<file path="src/rtl/spi_master_gen.sv">
// Parametrised SPI master: configurable width, divider, run-time mode and chip selects,
// full-duplex shift with a start/busy/done handshake.
module spi_master_gen #(
    parameter int DATA_W   = 16,
    parameter int CLK_DIV  = 25,
    parameter int NUM_CS   = 1,
    parameter int CS_SETUP = 2,
    parameter int CS_HOLD  = 2,
    parameter int CS_W     = (NUM_CS > 1) ? $clog2(NUM_CS) : 1
) (
    input  logic              clk,
    input  logic              rst_n,
    input  logic              start,
    input  logic [1:0]        mode,
    input  logic [CS_W-1:0]   cs_sel,
    input  logic [DATA_W-1:0] tx_data,
    output logic              busy,
    output logic              done,
    output logic [DATA_W-1:0] rx_data,
    output logic              SCLK,
    output logic              MOSI,
    input  logic              MISO,
    output logic [NUM_CS-1:0] CS_N
);

    localparam int DIV_W  = $clog2(CLK_DIV);
    localparam int EDGE_W = $clog2(2 * DATA_W);
    localparam int PH_MAX = (CS_SETUP > CS_HOLD) ? CS_SETUP : CS_HOLD;
    localparam int PH_W   = $clog2(PH_MAX + 1);

    localparam logic [DIV_W-1:0]  DIV_LAST   = DIV_W'(CLK_DIV - 1);
    localparam logic [EDGE_W-1:0] EDGE_LAST  = EDGE_W'(2 * DATA_W - 1);
    localparam logic [PH_W-1:0]   SETUP_LAST = PH_W'(CS_SETUP - 1);
    localparam logic [PH_W-1:0]   HOLD_LAST  = PH_W'(CS_HOLD);
    localparam logic [CS_W:0]     NUM_CS_V   = (CS_W + 1)'(NUM_CS);

    typedef enum logic [1:0] {S_IDLE, S_SETUP, S_XFER, S_HOLD} state_t;

    state_t              r_state;
    logic [1:0]          r_mode;
    logic [NUM_CS-1:0]   r_cs_n;
    logic                r_busy;
    logic                r_done;
    logic                r_sclk;
    logic                r_mosi;
    logic [DATA_W-1:0]   r_tx_shift;
    logic [DATA_W-1:0]   r_rx_shift;
    logic [DATA_W-1:0]   r_rx_data;
    logic [DIV_W-1:0]    r_div_cnt;
    logic [EDGE_W-1:0]   r_edge_cnt;
    logic [PH_W-1:0]     r_ph_cnt;

    logic [NUM_CS-1:0]   w_cs_dec;
    logic                w_cs_ok;
    logic                w_tick;
    logic                w_leading;
    logic                w_last;
    logic                w_shift_out;
    logic                w_sample;

    genvar gi;
    generate
        for (gi = 0; gi < NUM_CS; gi++) begin : g_cs_dec
            assign w_cs_dec[gi] = (cs_sel == CS_W'(gi));
        end
    endgenerate

    assign w_cs_ok   = ({1'b0, cs_sel} < NUM_CS_V);
    assign w_tick    = (r_state == S_XFER) && (r_div_cnt == DIV_LAST);
    // Even edge count means the upcoming edge is a leading one (1st, 3rd, ...).
    assign w_leading = ~r_edge_cnt[0];
    assign w_last    = (r_edge_cnt == EDGE_LAST);
    // CPHA=0 already drove the MSB during SETUP, so it skips the shift on the final trailing edge.
    assign w_shift_out = w_tick && (r_mode[0] ? w_leading : (!w_leading && !w_last));
    assign w_sample    = w_tick && (r_mode[0] ? !w_leading : w_leading);

    always_ff @(posedge clk or negedge rst_n) begin
        if (!rst_n) begin
            r_state    <= S_IDLE;
            r_mode     <= 2'b00;
            r_cs_n     <= '1;
            r_busy     <= 1'b0;
            r_done     <= 1'b0;
            r_sclk     <= 1'b0;
            r_mosi     <= 1'b0;
            r_tx_shift <= '0;
            r_rx_shift <= '0;
            r_rx_data  <= '0;
            r_div_cnt  <= '0;
            r_edge_cnt <= '0;
            r_ph_cnt   <= '0;
        end else begin
            r_done <= 1'b0;
            case (r_state)
                S_IDLE: begin
                    r_sclk <= r_mode[1];
                    if (start && w_cs_ok) begin
                        r_mode     <= mode;
                        r_cs_n     <= ~w_cs_dec;
                        r_busy     <= 1'b1;
                        r_sclk     <= mode[1];
                        r_mosi     <= mode[0] ? 1'b0 : tx_data[DATA_W-1];
                        r_tx_shift <= mode[0] ? tx_data : (tx_data << 1);
                        r_rx_shift <= '0;
                        r_ph_cnt   <= '0;
                        r_state    <= S_SETUP;
                    end
                end
                S_SETUP: begin
                    r_sclk <= r_mode[1];
                    if (r_ph_cnt == SETUP_LAST) begin
                        r_div_cnt  <= '0;
                        r_edge_cnt <= '0;
                        r_state    <= S_XFER;
                    end else begin
                        r_ph_cnt <= r_ph_cnt + PH_W'(1);
                    end
                end
                S_XFER: begin
                    if (w_tick) begin
                        r_div_cnt <= '0;
                        r_sclk    <= ~r_sclk;
                        if (w_last) begin
                            r_ph_cnt <= '0;
                            r_state  <= S_HOLD;
                        end else begin
                            r_edge_cnt <= r_edge_cnt + EDGE_W'(1);
                        end
                    end else begin
                        r_div_cnt <= r_div_cnt + DIV_W'(1);
                    end
                    if (w_shift_out) begin
                        r_mosi     <= r_tx_shift[DATA_W-1];
                        r_tx_shift <= r_tx_shift << 1;
                    end
                    if (w_sample) begin
                        r_rx_shift <= {r_rx_shift[DATA_W-2:0], MISO};
                    end
                end
                S_HOLD: begin
                    // The final-edge cycle plus CS_HOLD further cycles keep CS_N low.
                    if (r_ph_cnt == HOLD_LAST) begin
                        r_cs_n    <= '1;
                        r_mosi    <= 1'b0;
                        r_rx_data <= r_rx_shift;
                        r_done    <= 1'b1;
                        r_busy    <= 1'b0;
                        r_state   <= S_IDLE;
                    end else begin
                        r_ph_cnt <= r_ph_cnt + PH_W'(1);
                    end
                end
                default: r_state <= S_IDLE;
            endcase
        end
    end

    assign busy    = r_busy;
    assign done    = r_done;
    assign rx_data = r_rx_data;
    assign SCLK    = r_sclk;
    assign MOSI    = r_mosi;
    assign CS_N    = r_cs_n;

endmodule

</file>
<file path="config.mk">
export PLATFORM = ihp-sg13g2
export DESIGN_NAME = spi_master_gen
export DESIGN_NICKNAME = d
export VERILOG_FILES = /design/src/rtl/spi_master_gen.sv
export SDC_FILE = /design/constraint.sdc
export NUM_CORES = 1
export LEC_CHECK = 0
export ABC_AREA = 1
export BUFFER_PORTS_ARGS = -buffer_cell sg13g2_buf_1
export CORE_MARGIN = 24
export CORE_UTILIZATION = 41
export DETAILED_ROUTE_END_ITERATION = 8
export PLACE_DENSITY_LB_ADDON = 0.05
export SYNTH_ARGS = -nofsm -noshare
export SYNTH_HDL_FRONTEND = slang
export SYNTH_SLANG_ARGS = --single-unit
</file>
<file path="constraint.sdc">
create_clock -name clk -period 1.2 [get_ports clk]
set_input_delay 0.12 -clock clk [delete_from_list [all_inputs] [get_ports clk]]
set_output_delay 0.12 -clock clk [all_outputs]
set_load 0.02 [all_outputs]
</file>
==> results.md, run 1 <==
* Vias per cell at 5.52
* Clk buf depth at 2
* Drt pass-1 iters at 6
* Sw Ratio at 0.273
* Crit path cell chain: inv_4 -> nand2_2 -> buf_1 -> o21ai_1 -> nand2b_2 -> buf_1 -> buf_1 -> o21ai_1
* I/O pin total at 44
* Status: finished with violations
* Critical path endpoint category: flip-flop
* Worst path arrival time at 1.34 ns
* Fin. max-slew vios at 0
* TritonCTS clock tree: built
* Synth Cell Area at 6400 sq um
* Unique masters post-synth at 27
* Net switching component of the power at 0.00237 W
* DR vias at 2714
* Fmax achieved at 874 MHz
* Min-delay src: cs_sel
* Slew margin rel. at 0.891
* Initial antenna violation count at 0
* Total grt overflow at 0
* Synth top area share at 0.528
* Worst-Skew Late Latency at 0.33 ns
* Critical R2R Launch: r_state[0]$_DFFE_PN0P_
* Tap cell count at 0
* Sequential area share after synthesis at 0.528
* Worst Path Buf+Inv at 4
* Min-delay worst type: in -> reg
* Placed Cells at 457
* # H-tree levels at 4
* CTS Sinks at 69
* Max stage delay on crit path at 0.20 ns
* Yosys reg bits at 69
* First-pass GRT wire length at 17700 um
* Root buf cell: buf_4
* Routed Antenna Nets at 0
* Total core area at 15100 sq um
* Slew @ Worst Pin at 0.273 ns
* Gate power share at 0.269
* DR DRC count at 0
* Worst Hold Path EP: r_mode[1]$_DFFE_PN0P_
* Metal3 GRT Util at 0.0847
* CP required at 1.40 ns
* CP max-delay cell: dfrbpq_1
* Routed WL at 10900 um
* HPWL after DPL at 8320 um
* Grt peak-use layer: Metal2
* Reg2reg path depth at 8
* Final net count at 506
* Metal4 Resource Use GR at 0
* Hold Path Depth at 4
* Crit path time final at 1.14 ns
* Ranking of synthesized cells by area: dfrbpq_1, nand2_1, o21ai_1
* Yosys top cell by area: dfrbpq_1
* Total die area at 29900 sq um
* Ys Warns at 1
* Fin cells at 492
* Starting Density at 0.424
* Die X-Extent at 173 um
* CP top delay family: buffers and inverters
* Maximum vdd drop at 18.1 mV
* RSZ-0062 raised after global routing: true
* Area growth syn-to-layout at 15.5%
* Mapped Nets at 408
* Final Hold Viols at 0
* Max FO, Critical Path at 7
* GRT Metal2 Usage at 0.124
* Diode count at 0
* Internal at 0.00631 W
* Layout cell share with drive strength beyond 1 at 0.167
* Power Dens Cells at 1180 nW/um^2
* Iter 0 DRT Violations at 108
* Final setup fails at 0
* Max Cap Viol at 0
* Total Neg Setup Slack at 0 ns
* Die height at 173 um
* Most used cell along the critical path: buf_1
* Startpoint types: flip-flop
* Port bufs at 43
* R2r endpoint: r_rx_shift[11]$_DFFE_PN0P_
* Clk slew on worst S/H paths at 0.03 ns
* Clock power share at 0.196
* FF-to-FF setup slack at 0.06 ns
* Number of global-route vias before repair at 2848
* Largest net degree at the start of global routing at 17
* Crit Path Category: reg -> reg
* LEAKAGE at 518 nW
* Post-Syn Instances at 385
* Inserted Clock Buffers at 17
* Seq pwr share at 0.535
* Global Route Usage Sum at 0.0512
* Final Wtd Congestion at 0.462
* Placement Rows at 32
* Failing checks: fanout limit
* Max-fanout violation count at 1
* Per-cell routed wire length at 22.2 um
* Final Skew at 0.00422 ns
* Final period util at 0.953
* Mean area per synthesized cell at 16.6 sq um
stage by stage:
step	setup WS (ns)	total power (W)	utilization	area (sq um)	hold slack [ns]
3_3_place_gp	0.0757	0.00697	0.453	6840	0.285
2_1_floorplan	0.243	0.00640	-	6400	0.217
5_1_grt	-0.0144	0.00923	0.489	7390	0.0706
3_5_place_dp	0.0387	0.00699	0.453	6840	0.283
6_report	0.0562	0.00868	0.489	7390	0.0667
4_1_cts	0.00499	0.00873	0.486	7340	0.0657
worst max path at each step:
stage	startpoint	end	slack, ns	depth (start not counted)
5_1_grt	r_edge_cnt[0]$_DFFE_PN0P_	r_tx_shift[0]$_DFFE_PN0P_	-0.01	7
3_5_place_dp	r_state[1]$_DFFE_PN0P_	r_rx_shift[0]$_DFFE_PN0P_	0.04	6
6_report	r_state[0]$_DFFE_PN0P_	r_rx_shift[11]$_DFFE_PN0P_	0.06	8
4_1_cts	r_state[1]$_DFFE_PN0P_	r_rx_shift[9]$_DFFE_PN0P_	0.005	6
3_3_place_gp	r_state[1]$_DFFE_PN0P_	r_rx_shift[7]$_DFFE_PN0P_	0.08	6
2_1_floorplan	r_state[1]$_DFFE_PN0P_	r_rx_shift[10]$_DFFE_PN0P_	0.24	7
layer usage:
layer   wire length [um]  up-vias
Metal1                 -     1511
Metal2              5860     1176
Metal3              4960       27
Metal4               100        0
Metal5                 0        -
layout by cell type (no fill, tap or decap):
cell / count
nor2_2: 9
nor2b_2: 1
nand2b_1: 14
buf_1: 72
nor3_1: 3
nand3_1: 11
nand2b_2: 3
dfrbpq_1: 68
a21o_1: 1
dfrbpq_2: 1
dlygate4sd3_1: 3
a22oi_1: 1
xor2_1: 1
o21ai_1: 62
buf_8: 20
mux2_1: 16
nor2b_1: 4
inv_1: 38
nor2_1: 23
nand2_2: 8
inv_4: 2
inv_2: 4
buf_2: 14
buf_4: 5
a21oi_2: 12
nor3_2: 3
nand2_1: 84
a21oi_1: 9
synthesized netlist by cell type:
cell type / instances
a21o_1: 1
a21oi_1: 10
a21oi_2: 11
a22oi_1: 1
buf_1: 5
buf_16: 2
buf_2: 3
buf_4: 2
buf_8: 6
dfrbpq_1: 69
inv_1: 27
inv_2: 4
inv_4: 2
mux2_1: 16
nand2_1: 85
nand2_2: 7
nand2b_1: 14
nand2b_2: 3
nand3_1: 11
nor2_1: 23
nor2_2: 9
nor2b_1: 4
nor2b_2: 1
nor3_1: 3
nor3_2: 3
o21ai_1: 62
xor2_1: 1
power by group through the flow:
stage	logic [W]	clock network [W]	registers, W
2_1_floorplan	0.00168	0	0.00471
3_3_place_gp	0.00229	0	0.00468
3_5_place_dp	0.00230	0	0.00469
5_1_grt	0.00264	0.00186	0.00473
6_report	0.00234	0.00170	0.00464
4_1_cts	0.00232	0.00175	0.00466
sequential cells by signal, indices dropped and copies added, names as in the netlist:
| signal | flops |
|---|---|
| r_rx_shift | 16 |
| r_tx_shift | 16 |
| rx_data | 16 |
| r_div_cnt | 5 |
| r_edge_cnt | 5 |
| r_mode | 2 |
| r_ph_cnt | 2 |
| r_state | 2 |
| CS_N | 1 |
| MOSI | 1 |
| SCLK | 1 |
| busy | 1 |
| done | 1 |
worst register-to-register path: stages, from the launching register on:
cell and delay, ns:
dfrbpq_1 0.20, inv_4 0.04, nand2_2 0.07, buf_1 0.12
o21ai_1 0.14, nand2b_2 0.13, buf_1 0.11, buf_1 0.09
o21ai_1 0.10
cell families after synthesis:
group | Yosys count | share of synthesized area
AOI/OAI and AO/OA | 85 | 0.131
xor gates and xnor gates | 1 | 0.00227
buffers and inverters | 51 | 0.0817
DFF | 69 | 0.528
muxes | 16 | 0.0454
and+or+nand+nor | 163 | 0.212
cell type report:
type | instances | area, sq um
repair buffers | 97 | 851
inverters | 33 | 198
fillers | 906 | 7710
multi-input cells | 265 | 2500
clock inverters | 11 | 59.9
clock buffers | 17 | 392
flip-flops and latches | 69 | 3380
repair_timing:
item | CTS | global route
hold buffers | 3 | 0
setup endpoints to repair | 0 | 28
hold endpoints to repair | 3 | 0
setup buffers | 0 | 4
gates resized for setup | 0 | 6
Note: power is estimated with default switching activity, not from simulation.
==> run 2, diff against run 1 <==
--- a/config.mk
+++ b/config.mk
@@ -10,6 +10,8 @@
 export CORE_MARGIN = 24
 export CORE_UTILIZATION = 41
 export DETAILED_ROUTE_END_ITERATION = 8
+export GPL_ROUTABILITY_DRIVEN = 0
+export MAX_ROUTING_LAYER = Metal4
 export PLACE_DENSITY_LB_ADDON = 0.05
 export SYNTH_ARGS = -nofsm -noshare
 export SYNTH_HDL_FRONTEND = slang
==> run 2 against run 1 <==
  * The flow still finishes with violations (fanout limit)
  * Cell count is the same
  * Sequential share of layout area is essentially flat
  * Worst setup slack gained 0.0070 ns
  * Core utilization is essentially flat
  * Non-clock buffer count is the same
  * Clock-buffer cell count is the same
  * Via count grew 0.22%
  * Clock power is essentially flat
  * Critical path type unchanged
  * Critical endpoint unchanged
==> results.md, run 2 (synthesis results as in run 1) <==
* Fmax achieved at 880 MHz (was 874 MHz)
* LEAKAGE at 518 nW (about the same)
* Critical path endpoint category: flip-flop (unchanged)
* Final Skew at 0.00447 ns (was 0.00422 ns)
* Startpoint types: flip-flop (unchanged)
* Max Cap Viol at 0 (unchanged)
* Maximum vdd drop at 18.3 mV (was 18.1 mV)
* Placement Rows at 32 (unchanged)
* DR DRC count at 0 (unchanged)
* Crit path launch: r_state[0]$_DFFE_PN0P_ (unchanged)
* Max FO, Critical Path at 7 (unchanged)
* Tap cell count at 0 (unchanged)
* Total core area at 15100 sq um (unchanged)
* Drt pass-1 iters at 6 (unchanged)
* Clk slew on worst S/H paths at 0.03 ns (about the same)
* Routed WL at 10900 um (about the same)
* Final setup fails at 0 (unchanged)
* Most frequent cells in the layout: nand2_1, buf_1, dfrbpq_1, o21ai_1, inv_1 (unchanged)
* FF-to-FF setup slack at 0.06 ns (about the same)
* Number of global-route vias before repair at 2868 (was 2848)
* Final worst setup slack at 0.0632 ns (was 0.0562 ns)
* Final period util at 0.947 (was 0.953)
* Dpl ws at 0.0387 ns (unchanged)
* Failing checks: fanout limit (unchanged)
* Most common cell after layout, fill and taps aside: nand2_1 (unchanged)
* Critical R2R Launch: r_state[0]$_DFFE_PN0P_ (unchanged)
* Final Hold Viols at 0 (unchanged)
* Area growth syn-to-layout at 15.4% (was 15.5%)
* Min-delay src: cs_sel (unchanged)
* Clk buf depth at 2 (unchanged)
* Filler cells at 904 (was 906)
* Global Route Usage Sum at 0.0713 (was 0.0512)
* Starting Density at 0.424 (unchanged)
* CP required at 1.40 ns (about the same)
* CTS Sinks at 69 (unchanged)
* I/O pin total at 44 (unchanged)
* Finished layout cell area at 7380 sq um (was 7390 sq um)
* HPWL after DPL at 8320 um (unchanged)
* Final net count at 506 (unchanged)
* Slew margin rel. at 0.884 (was 0.891)
* Fin. max-slew vios at 0 (unchanged)
* Min-delay worst type: in -> reg (unchanged)
* Worst path arrival time at 1.33 ns (was 1.34 ns)
* Port bufs at 43 (unchanged)
* Max-fanout violation count at 1 (unchanged)
* Crit Path Category: reg -> reg (unchanged)
* Total grt overflow at 0 (unchanged)
* Initial antenna violation count at 0 (unchanged)
* Largest net degree at the start of global routing at 17 (unchanged)
* Per-cell routed wire length at 22.1 um (was 22.2 um)
* Worst-Skew Late Latency at 0.33 ns (about the same)
* Inserted Clock Buffers at 17 (unchanged)
* Die height at 173 um (unchanged)
* # H-tree levels at 4 (unchanged)
* DR vias at 2720 (was 2714)
* TritonCTS clock tree: built (unchanged)
* Total die area at 29900 sq um (unchanged)
* Routed Antenna Nets at 0 (unchanged)
* Power Dens Cells at 1180 nW/um^2 (about the same)
* Die X-Extent at 173 um (unchanged)
* RSZ-0062 raised after global routing: true (unchanged)
* Root buf cell: buf_4 (unchanged)
* Iter 0 DRT Violations at 116 (was 108)
* Status: finished with violations (unchanged)
* First-pass GRT wire length at 17700 um (about the same)
* Layout cell share with drive strength beyond 1 at 0.165 (was 0.167)
* Diode count at 0 (unchanged)
* Placed cell areas at 6840 sq um (unchanged)
* Slew @ Worst Pin at 0.290 ns (was 0.273 ns)
* Vias per cell at 5.53 (was 5.52)
* Crit path time final at 1.14 ns (about the same)
run 2: cell count changes in the layout (fill, tap and decap cells not counted):
cell     previous run  this run
a21oi_2            12        11
a21oi_1             9        10
run 2: metrics by stage:
stage	power [W]	TNS [ns]	std cells	util	hold WS, ns
finish	0.00869	0	492	0.489	0.0674
global route	0.00923	-0.0225	492	0.489	0.0636
CTS	0.00873	0	488	0.486	0.0657
detailed placement	0.00699	0	457	0.453	0.283
global placement	0.00697	0	457	0.453	0.285
floorplan	0.00640	0	385	-	0.217
run 2: final cells by class:
cell class,count,area (sq um),area share
Multi-Input combinational cell,265,2500,0.338
Timing Repair Buffer,97,851,0.115
Clock buffer,17,392,0.0531
Sequential cell,69,3380,0.458
Clock inverter,11,59.9,0.00811
Inverter,33,198,0.0268
run 2: report_power, final:
part	total (W)	switching [W]	internal, W
Sequential	0.00464	0.000339	0.00431
Combinational	0.00234	0.00136	0.000974
Clock	0.00171	0.000675	0.00103
run 2: path summary, 6_finish.rpt:
path,to,cells after the start
worst min-delay path,r_mode[1]$_DFFE_PN0P_,4
worst min register to register,r_rx_shift[15]$_DFFE_PN0P_,2
min in group asynchronous,CS_N$_DFFE_PN1P_,2
max in group asynchronous,r_ph_cnt[1]$_DFFE_PN0P_,3
worst max register to register,r_rx_shift[11]$_DFFE_PN0P_,8
worst max-delay path,r_rx_shift[11]$_DFFE_PN0P_,8
run 2: metal layers:
metal	vias to the layer above	wire (um)	GRT usage
Metal4	0	167	0
Metal3	36	4870	0.0836
Metal1	1515	-	-
Metal5	-	0	-
Metal2	1169	5840	0.127
run 2: what timing repair did:
item / CTS / global route
endpoints found under the setup margin: 0 / 29
endpoints found under the hold margin: 3 / 0
setup buffers: 0 / 4
hold buffers: 3 / 0
resized for setup: 0 / 5
run 2: worst max-delay path, stage by stage (launching register included):
cell and delay (ns):
dfrbpq_1 0.20, inv_4 0.04, nand2_2 0.07, buf_1 0.11, o21ai_1 0.15, nand2b_2 0.14
buf_1 0.11, buf_1 0.09, o21ai_1 0.10
